<file path="src/rtl/lc3b_types.sv">
// Shared LC-3b types for the branch predictor.
//   lc3b_word   : 16-bit machine word (PC, instruction, target)
//   lc3b_ctr2   : 2-bit saturating counter state
//   OP_BR       : BR opcode in ir[15:12]
//   br_target() : PC-relative branch target, pc + 2 + (sext(off9) << 1)
package lc3b_types;

  typedef logic [15:0] lc3b_word;
  typedef logic [1:0]  lc3b_ctr2;
  typedef logic [3:0]  lc3b_opcode;

  localparam lc3b_opcode OP_BR       = 4'b0000;
  // Reset value of every counter: weakly not-taken / weakly local.
  localparam lc3b_ctr2   CTR_WEAK_LO = 2'b01;

  // The addition wraps modulo 2^16.
  function automatic lc3b_word br_target(input lc3b_word pc, input logic [8:0] off9);
    lc3b_word offset;
    offset = {{6{off9[8]}}, off9, 1'b0};
    return pc + 16'd2 + offset;
  endfunction

endpackage

</file>
<file path="src/rtl/br_predictor_if.sv">
// Fetch/resolve interface of the tournament branch predictor.
//   Lookup side : pc, ir in; br_pr, target, pred, local_index, global_index out.
//   Update side : upd_valid, upd_taken, upd_pred, upd_local_index,
//                 upd_global_index in (values carried down the pipe).
// master = pipeline driving the predictor, slave = the predictor itself.
interface br_predictor_if #(
  parameter int LS = 8,
  parameter int GS = 6
);
  import lc3b_types::*;

  lc3b_word          pc;
  lc3b_word          ir;
  logic              br_pr;
  lc3b_word          target;
  logic [1:0]        pred;
  logic [LS-1:0]     local_index;
  logic [GS-1:0]     global_index;

  logic              upd_valid;
  logic              upd_taken;
  logic [1:0]        upd_pred;
  logic [LS-1:0]     upd_local_index;
  logic [GS-1:0]     upd_global_index;

  modport master (
    output pc, ir, upd_valid, upd_taken, upd_pred, upd_local_index, upd_global_index,
    input  br_pr, target, pred, local_index, global_index
  );

  modport slave (
    input  pc, ir, upd_valid, upd_taken, upd_pred, upd_local_index, upd_global_index,
    output br_pr, target, pred, local_index, global_index
  );

endinterface

</file>
<file path="src/rtl/sat_ctr2.sv">
// 2-bit saturating up/down counter, next-state only (no storage).
//   ctr      : current counter value
//   inc      : 1 = count up (saturate at 11), 0 = count down (saturate at 00)
//   ctr_next : next counter value
module sat_ctr2
  import lc3b_types::*;
(
  input  lc3b_ctr2 ctr,
  input  logic     inc,
  output lc3b_ctr2 ctr_next
);

  always_comb begin
    ctr_next = ctr;
    if (inc) begin
      if (ctr != 2'b11) ctr_next = ctr + 2'b01;
    end else begin
      if (ctr != 2'b00) ctr_next = ctr - 2'b01;
    end
  end

endmodule

</file>
<file path="src/rtl/br_predictor.sv">
// Tournament branch predictor for the LC-3b fetch stage.
//   clk, reset : single clock, asynchronous active-high reset
//   bus        : br_predictor_if slave port (lookup + resolve/update)
// Lookup is purely combinational from pc/ir and the current table state.
// A local table (indexed by pc), a gshare-style global table (ghr ^ pc) and
// a chooser (indexed like the local table) are updated at branch resolution
// from the indices and predictions carried down the pipe.
module br_predictor
  import lc3b_types::*;
#(
  parameter int LS = 8,
  parameter int GS = 6
) (
  input  logic            clk,
  input  logic            reset,
  br_predictor_if.slave   bus
);

  localparam int LN = 1 << LS;
  localparam int GN = 1 << GS;

  lc3b_ctr2        local_q   [LN];
  lc3b_ctr2        global_q  [GN];
  lc3b_ctr2        chooser_q [LN];
  logic [GS-1:0]   ghr_q;
  logic [GS-1:0]   ghr_d;

  // ---------------------------------------------------------------- lookup
  logic            is_br;
  logic [LS-1:0]   lk_local_index;
  logic [GS-1:0]   lk_global_index;
  logic [1:0]      lk_pred;
  logic            use_global;
  logic            lk_br_pr;

  always_comb begin
    is_br           = (bus.ir[15:12] == OP_BR) && (bus.ir[11:9] != 3'b000);
    lk_local_index  = bus.pc[LS:1];
    lk_global_index = ghr_q ^ bus.pc[GS:1];
    lk_pred         = {local_q[lk_local_index][1], global_q[lk_global_index][1]};
    use_global      = chooser_q[lk_local_index][1];
    lk_br_pr        = is_br & (use_global ? lk_pred[0] : lk_pred[1]);
  end

  assign bus.br_pr        = lk_br_pr;
  assign bus.pred         = lk_pred;
  assign bus.local_index  = lk_local_index;
  assign bus.global_index = lk_global_index;
  assign bus.target       = br_target(bus.pc, bus.ir[8:0]);

  // ---------------------------------------------------------------- update
  lc3b_ctr2 local_cur,   local_d;
  lc3b_ctr2 global_cur,  global_d;
  lc3b_ctr2 chooser_cur, chooser_nxt, chooser_d;
  logic     chooser_inc;

  assign local_cur   = local_q[bus.upd_local_index];
  assign global_cur  = global_q[bus.upd_global_index];
  assign chooser_cur = chooser_q[bus.upd_local_index];

  // Chooser moves toward global when the global component was the one right.
  assign chooser_inc = (bus.upd_pred[0] == bus.upd_taken);

  sat_ctr2 u_local_ctr (
    .ctr      (local_cur),
    .inc      (bus.upd_taken),
    .ctr_next (local_d)
  );

  sat_ctr2 u_global_ctr (
    .ctr      (global_cur),
    .inc      (bus.upd_taken),
    .ctr_next (global_d)
  );

  sat_ctr2 u_chooser_ctr (
    .ctr      (chooser_cur),
    .inc      (chooser_inc),
    .ctr_next (chooser_nxt)
  );

  always_comb begin
    // Chooser only learns when the two components disagreed.
    chooser_d = (bus.upd_pred[1] ^ bus.upd_pred[0]) ? chooser_nxt : chooser_cur;
    ghr_d     = bus.upd_valid ? {ghr_q[GS-2:0], bus.upd_taken} : ghr_q;
  end

  // NOTE: the tables are reset entry-by-entry because the predictor must
  // come out of reset in a known weakly-biased state; this rules out a
  // RAM macro, which is acceptable at these table sizes.
  always_ff @(posedge clk or posedge reset) begin
    if (reset) begin
      for (int i = 0; i < LN; i++) begin
        local_q[i]   <= CTR_WEAK_LO;
        chooser_q[i] <= CTR_WEAK_LO;
      end
      for (int i = 0; i < GN; i++) begin
        global_q[i]  <= CTR_WEAK_LO;
      end
      ghr_q <= '0;
    end else begin
      ghr_q <= ghr_d;
      if (bus.upd_valid) begin
        local_q[bus.upd_local_index]   <= local_d;
        global_q[bus.upd_global_index] <= global_d;
        chooser_q[bus.upd_local_index] <= chooser_d;
      end
    end
  end

endmodule

</file>
<file path="src/flat_wrapper.sv">
// flat-port wrapper written by rule: the top's interface ports become plain ports
module br_predictor_flat import lc3b_types::*;
#(
  parameter int LS = 8,
  parameter int GS = 6
)
  (clk, reset, bus_pc, bus_ir, bus_upd_valid, bus_upd_taken, bus_upd_pred, bus_upd_local_index, bus_upd_global_index, bus_br_pr, bus_target, bus_pred, bus_local_index, bus_global_index);
  br_predictor_if #(.LS(LS), .GS(GS)) bus_i ();
  input  logic clk;
  input  logic reset;
  input wire logic [$bits(bus_i.pc)-1:0] bus_pc;
  input wire logic [$bits(bus_i.ir)-1:0] bus_ir;
  input wire logic [$bits(bus_i.upd_valid)-1:0] bus_upd_valid;
  input wire logic [$bits(bus_i.upd_taken)-1:0] bus_upd_taken;
  input wire logic [$bits(bus_i.upd_pred)-1:0] bus_upd_pred;
  input wire logic [$bits(bus_i.upd_local_index)-1:0] bus_upd_local_index;
  input wire logic [$bits(bus_i.upd_global_index)-1:0] bus_upd_global_index;
  output wire logic [$bits(bus_i.br_pr)-1:0] bus_br_pr;
  output wire logic [$bits(bus_i.target)-1:0] bus_target;
  output wire logic [$bits(bus_i.pred)-1:0] bus_pred;
  output wire logic [$bits(bus_i.local_index)-1:0] bus_local_index;
  output wire logic [$bits(bus_i.global_index)-1:0] bus_global_index;
  assign bus_i.pc = bus_pc;
  assign bus_i.ir = bus_ir;
  assign bus_i.upd_valid = bus_upd_valid;
  assign bus_i.upd_taken = bus_upd_taken;
  assign bus_i.upd_pred = bus_upd_pred;
  assign bus_i.upd_local_index = bus_upd_local_index;
  assign bus_i.upd_global_index = bus_upd_global_index;
  assign bus_br_pr = bus_i.br_pr;
  assign bus_target = bus_i.target;
  assign bus_pred = bus_i.pred;
  assign bus_local_index = bus_i.local_index;
  assign bus_global_index = bus_i.global_index;
  br_predictor #(.LS(LS), .GS(GS)) u_core (.clk(clk), .reset(reset), .bus(bus_i));
endmodule
</file>
<file path="config.mk">
export PLATFORM = asap7
export DESIGN_NAME = br_predictor_flat
export DESIGN_NICKNAME = d
export VERILOG_FILES = /design/src/rtl/lc3b_types.sv /design/src/rtl/br_predictor_if.sv /design/src/rtl/sat_ctr2.sv /design/src/rtl/br_predictor.sv /design/src/flat_wrapper.sv
export SDC_FILE = /design/constraint.sdc
export NUM_CORES = 2
export LEC_CHECK = 0
export BUFFER_PORTS_ARGS = -buffer_cell BUFx2_ASAP7_75t_R
export CORE_UTILIZATION = 69
export CORNER = WC
export DETAILED_ROUTE_END_ITERATION = 16
export HOLD_SLACK_MARGIN = 15.0
export PLACE_DENSITY = 0.89
export SYNTH_ARGS = -nofsm -noshare
export SYNTH_HDL_FRONTEND = slang
export SYNTH_HIERARCHICAL = 1
export SYNTH_MINIMUM_KEEP_SIZE = 0
export SYNTH_SLANG_ARGS = --single-unit
</file>
<file path="constraint.sdc">
# times in ps, capacitances in fF
create_clock -name clk -period 19980 [get_ports clk]
set_clock_uncertainty 5 [all_clocks]
set_input_delay 2997 -clock clk [delete_from_list [all_inputs] [get_ports clk]]
set_output_delay 2997 -clock clk [all_outputs]
set_load 5 [all_outputs]
</file>
* After elaboration in Yosys (flattened, before gate mapping) *
Cells that the tools add are included.

word-level totals
  word-level logic and storage cells = 646
  bits of input ports = 52
  register bits after elaboration = 1158

operators by class
  equal/unequal tests = 4
  order comparisons = 6
  add/sub/neg operators = 8
  bitwise logic cells = 7
  mux-type cells = 36
  reduce and logical (&&, ||, !) cells = 8

operator list
  cell                     number
  $bwmux W512              2
  $bwmux W128              1
  $bmux W2 S8              4
  $mux W2                  24
  $bmux W2 S6              2
  $ge A9 B9 Y1 const B     2
  $not A8 Y9               2
  $add A16 B16 Y16         1
  $add A16 B2 Y16 const B  1
  $demux W2 S8             1
  $ge A7 B7 Y1 const B     2
  $not A6 Y7               2
  $demux W2 S6             1
  $lt A9 B1 Y1 const B     1
  $lt A7 B1 Y1 const B     1
  $add A2 B1 Y2 const B    3
  $ne A2 B2 Y1 const B     3
  $reduce_bool A2 Y1       3
  $sub A2 B1 Y2 const B    3
  $xor A6 B6 Y6            1
  $logic_not A4 Y1         1
  $logic_and A1 B1 Y1      3
  $reduce_bool A3 Y1       1
  $and A1 B1 Y1            1
  other kinds (3)          3

* Depth between registers and ports, before layout *
  depth after elaboration = 9
  mapped depth = 20
  depth with buffers taken out = 13

* Cells and area by module *
The synthesis kept the hierarchy.

by module, submodules not included
  module        seq. area each (sq um)  area each (sq um)  cells an instance  instances
  br_predictor  438.975                 1052.414           8110               1
  sat_ctr2      0.000                   0.306              3                  3

* Least setup slack after synthesis *
Ideal clock, no wire load.

  path type = input to output
  start = in bus_pc[2]
  end = out bus_target[12]
  stages on the path = 14
  data arrival time = 3621.5 ps
  required time = 16978.0 ps
  path slack = 13356.5 ps
  cell sequence = BUFx3 -> BUFx2 -> BUFx2 -> BUFx2 -> XOR2x2 -> OA21x2 -> FAx1 -> OR3x1 -> OAI21x1 -> AO32x1 -> AO32x1 -> AND2x2 -> AO32x1 -> XOR2x2

between the ends
  longest elaborated chain between the ends = 2

RTL lines
  element           RTL line            source
  start, declared   flat_wrapper.sv:11  input wire logic [$bits(bus_i.pc)-1:0] bus_pc;
  $add A16 B2 Y16   lc3b_types.sv:20    return pc + 16'd2 + offset;
  $add A16 B16 Y16  lc3b_types.sv:20
  end, declared     flat_wrapper.sv:19  output wire logic [$bits(bus_i.target)-1:0] bus_target;

No other way between the ends.

* Final worst setup path *
  start = in bus_pc[1]
  end = out bus_br_pr

between the ends
  longest elaborated chain between the ends = 7

RTL lines
  element                                             RTL line            source
  branches (longest 5 deep; another with $not A8 Y9)  -
  $mux W1 *                                           br_predictor.sv:42  lk_br_pr = is_br & (use_global ? lk_pred[0] : lk_pred[1]);
  $and A1 B1 Y1 *                                     br_predictor.sv:42
  end, declared                                       flat_wrapper.sv:18  output wire logic [$bits(bus_i.br_pr)-1:0] bus_br_pr;

Mark *: on every way between the ends. The select of a mux whose other input is x is not followed.

==> flow_results.org <==
** Die
- The floorplan has 144 rows.
- For this configuration, the core starts out at a cell density of 69.4%.
- Io pins :: 85
- The floorplan step set the die height to 41.1 um.
- Die Outline Area :: 1690 um2
- The floorplan step defined a core boundary enclosing 1520 um2.
- In this run the horizontal extent of the chip is 41.1 um.

** Critical path
- For this design, the slowest cell found on the critical path is BUFx5_ASAP7_75t_R.
- Endpoint type of the worst setup path :: output pin
- Along the worst path, the maximum fanout reaches 75.
- Required arrival time at the worst endpoint :: 16978 ps
- Across all register-to-register paths, the minimum setup slack is 18803 ps.
- Critical path's top delay family :: buffers and inverters
- Path type of the worst setup path :: primary input to output pin
- Together, buffers and inverters on the worst path number 4.
- The worst register-to-register path begins at u_core/chooser_q[480]$_DFFE_PP1P_.
- Cell-by-cell trace of the critical path :: BUFx8 > BUFx5 > BUFx5 > NAND2x1 > OA211x2 > OA21x2 > OR4x1 > AND3x1 > OA33x2 > AO211x2 > OR3x1 > OA211x2 > BUFx2
- Highest cell delay on the worst timing path :: 150 ps
- Arrival time of the worst setup path :: 3899 ps
- Endpoint of the worst-slack reg-to-reg timing path :: u_core/chooser_q[500]$_DFFE_PP1P_
- STA classifies the critical path startpoint as a primary input.
- The number of cells on the worst reg-to-reg path is 15.

** Clocking
- In this run the clock root is driven by a BUFx8_ASAP7_75t_R.
- In this run, post-CTS repair resized a total of 0 instances.
- The H-tree was split into 3 levels.
- In this run, CTS created clock tree buffers numbering 69.
- The number of setup buffers added after CTS is 0.
- For this design, the sink count on the clock tree is 1158.
- CTS Hold Bufs :: 0
- CTS tree :: built
- Clock-pin slew of the registers on the worst-case setup and hold paths :: 23 ps
- Clock latency of the later-clocked register in the worst-skew pair :: 154 ps
- Maximum count of clock buffers along a single path :: 3

** STA
- Setup repair after global routing left no endpoint under its margin.
- Static timing analysis puts the maximum clock frequency at 0.145 GHz.
- Worst hold slack across all endpoints :: 81.8 ps
- For the pin with the worst max-slew slack, the measured transition is 316 ps.
- Setup violations remaining at the end of the flow were counted as 0.
- The count of final max-slew check failures came to 0.
- The count of endpoints failing hold in the final timing report was 0.
- The worst path uses 34.5% of the clock period.
- Final TNS setup :: 0 ps
- Counting I/O delays and the setup requirement, the final critical path takes 6901 ps.
- Relative slew slack :: 1.38%

** Layout
- Antenna diodes :: 0
- Number of nets at the end of the flow :: 8968
- Area growth from synthesis to final layout :: 5.55%
- Of the cells placed in the final design, the portion with a size suffix greater than 1 is 28.4%.
- The filler cells instantiated in the layout total 7419.

** Synthesis
- Number of distinct library cell variants in the gate-level netlist after synthesis :: 39
- Instance count of the mapped netlist :: 8119
- Top-area cell type share of the netlist area :: 41.7%
- Biggest area consumer among synthesized cells :: DFFASRHQNx1_ASAP7_75t_R
- Async set or reset register ratio after synthesis :: 100%
- After synthesis, the mean cell area works out to 0.130 um2.
- The Yosys step of the flow raised 36 warnings.
- Count of state elements after synthesis :: 1158
- For this run, the register share of the synthesized area comes to 41.7%.
- The cell area that synthesis handed to floorplanning was 1050 um2.
- Flip-flop cell with the highest count after synthesis :: DFFASRHQNx1_ASAP7_75t_R
- After synthesis, the cell types taking the most area are DFFASRHQNx1_ASAP7_75t_R 42%, NAND2x1_ASAP7_75t_R 11%, OA211x2_ASAP7_75t_R 9.1%.

** Global routing
- Global-route track usage on M3 :: 40.2%
- In the global route stage, M2 resource usage came out at 44.5%.
- Pin count of the biggest net entering global routing :: 94
- Vias in the first global route :: 71100
- For this run, global-route usage on M4 was measured as 8.16%.
- Total congestion overflow :: 0
- Global routing consumed, over all layers together, 19.8% of the routing resources.
- Wire length of the first global-routing pass :: 42.1 mm
- Peak-usage layer in the global routing report :: M2

** Power
- Worst vdd ir :: 75.5 uV
- Total power per unit cell area :: 125 nW/um2
- Leak pwr :: 11200 nW

** Detailed routing
- Post-DR vias/cell :: 8.95
- Via count :: 83400
- First-iteration detailed-routing DRC count :: 3267
- Routed len/inst :: 3.10 um
- The count of nets left with antenna violations once routing finished came out at 0.
- For this run, design rule violations remaining after detail routing come to 0.
- Detailed-routing iteration count for the pre-antenna-repair pass :: 5
- Drt total wl :: 28.9 mm

** Hold path
- Hold Crit Start :: u_core/ghr_q[5]$_DFFE_PP0P_
- Cell depth of the worst min-delay path :: 1
- Worst min path class :: flip-flop to flip-flop
- For hold timing, the worst endpoint is u_core/ghr_q[5]$_DFFE_PP0P_.

** Job
- Max-Cap Viols :: 0

** Place
- Detailed placement finished with a half-perimeter wire length of 18.4 mm.
- During placement, the flow inserted port buffers numbering 82.
- The congestion estimate from routability-driven global placement came to 0.633.

** Status
- Outcome :: finished clean
worst max-delay path by stage:
stage | depth (start not counted) | slack [ps] | end | startpoint
2_1_floorplan | 1 | 8390 | u_core/chooser_q[0]$_DFFE_PP1P_ | reset
3_3_place_gp | 13 | 13118 | bus_br_pr | bus_pc[1]
3_5_place_dp | 13 | 13112 | bus_br_pr | bus_pc[1]
4_1_cts | 13 | 13110 | bus_br_pr | bus_pc[1]
5_1_grt | 13 | 13067 | bus_br_pr | bus_pc[1]
6_report | 13 | 13079 | bus_br_pr | bus_pc[1]
flip-flops by register name, summed over array words and instances, names as in the netlist:
register          count
u_core/chooser_q    512
u_core/global_q     128
u_core/local_q      512
u_core/ghr_q          6
cell usage after synthesis, drive strengths merged (2+ instances only):
cell	n
AO221	14
OA22	2
AND3	255
OAI21	21
NAND2	1273
AO21	850
OA33	17
AND4	15
AO22	2
INV	721
OA21	740
OA211	818
DFFASRHQN	1158
FA	3
OR5	6
XNOR2	16
BUF	668
AND2	417
OR4	41
OA221	3
OR3	485
NOR2	414
OA31	2
AND5	2
XOR2	22
AO32	13
MAJ	7
OR2	129
power by group:
group	leakage, nW	switching, mW	internal (mW)	total [mW]
logic	7740	0.0191	0.0150	0.0418
clock network	588	0.0198	0.0215	0.0419
registers	2860	0.00372	0.0483	0.0549
cell families after synthesis:
group | after synthesis | synth area share (%)
and+or+nand+nor | 3037 | 25.3
AOI/OAI and AO/OA | 2486 | 24.3
buffers and inverters | 1389 | 7.96
DFF | 1158 | 41.7
xor gates and xnor gates | 38 | 0.579
adders and majority gates | 10 | 0.145
other | 1 | 0.00415
cells in the final DEF (no fill, tap or decap), types with 41 or more instances in the layout:
cell type	count
NAND2x1_ASAP7_75t_R	1273
OR2x2_ASAP7_75t_R	129
OR4x1_ASAP7_75t_R	41
OR3x1_ASAP7_75t_R	485
DFFASRHQNx1_ASAP7_75t_R	1158
BUFx2_ASAP7_75t_R	145
BUFx5_ASAP7_75t_R	46
BUFx16f_ASAP7_75t_R	64
AND2x2_ASAP7_75t_R	417
AND3x1_ASAP7_75t_R	255
INVx1_ASAP7_75t_R	710
AO21x1_ASAP7_75t_R	850
TIEHIx1_ASAP7_75t_R	1158
NOR2x1_ASAP7_75t_R	414
OA211x2_ASAP7_75t_R	818
OA21x2_ASAP7_75t_R	740
per-stage QoR:
step                      instance area (um2)  cells  setup WS, ps  util [%]  total power [mW]
after CTS                                1110   9325         13110      73.2             0.137
after floorplan                          1100   9276          8390         -            0.0959
final                                    1110   9325         13079      73.2             0.139
after global routing                     1110   9325         13067      73.2             0.141
after global placement                   1080   9203         13118      71.4            0.0960
after detailed placement                 1080   9203         13112      71.4            0.0965
layer usage:
layer / vias to the layer above / routed length, um
M5: 78 / 1100
M4: 905 / 6490
M6: 8 / 108
M2: 44200 / 7150
M3: 10500 / 14000
M7: - / 42
M1: 27700 / -
final cells by class:
type / count / area [um2] / area share [%]
flip-flops and latches: 1158 / 439 / 39.5
tie cells: 1158 / 50.7 / 4.56
multi-input cells: 5571 / 531 / 47.7
clock buffers: 96 / 25.6 / 2.30
well taps: 361 / 10.5 / 0.947
inverters: 721 / 31.9 / 2.87
clock inverters: 26 / 2.97 / 0.268
repair buffers: 234 / 20.7 / 1.86
(Power assumes the default switching activity.)
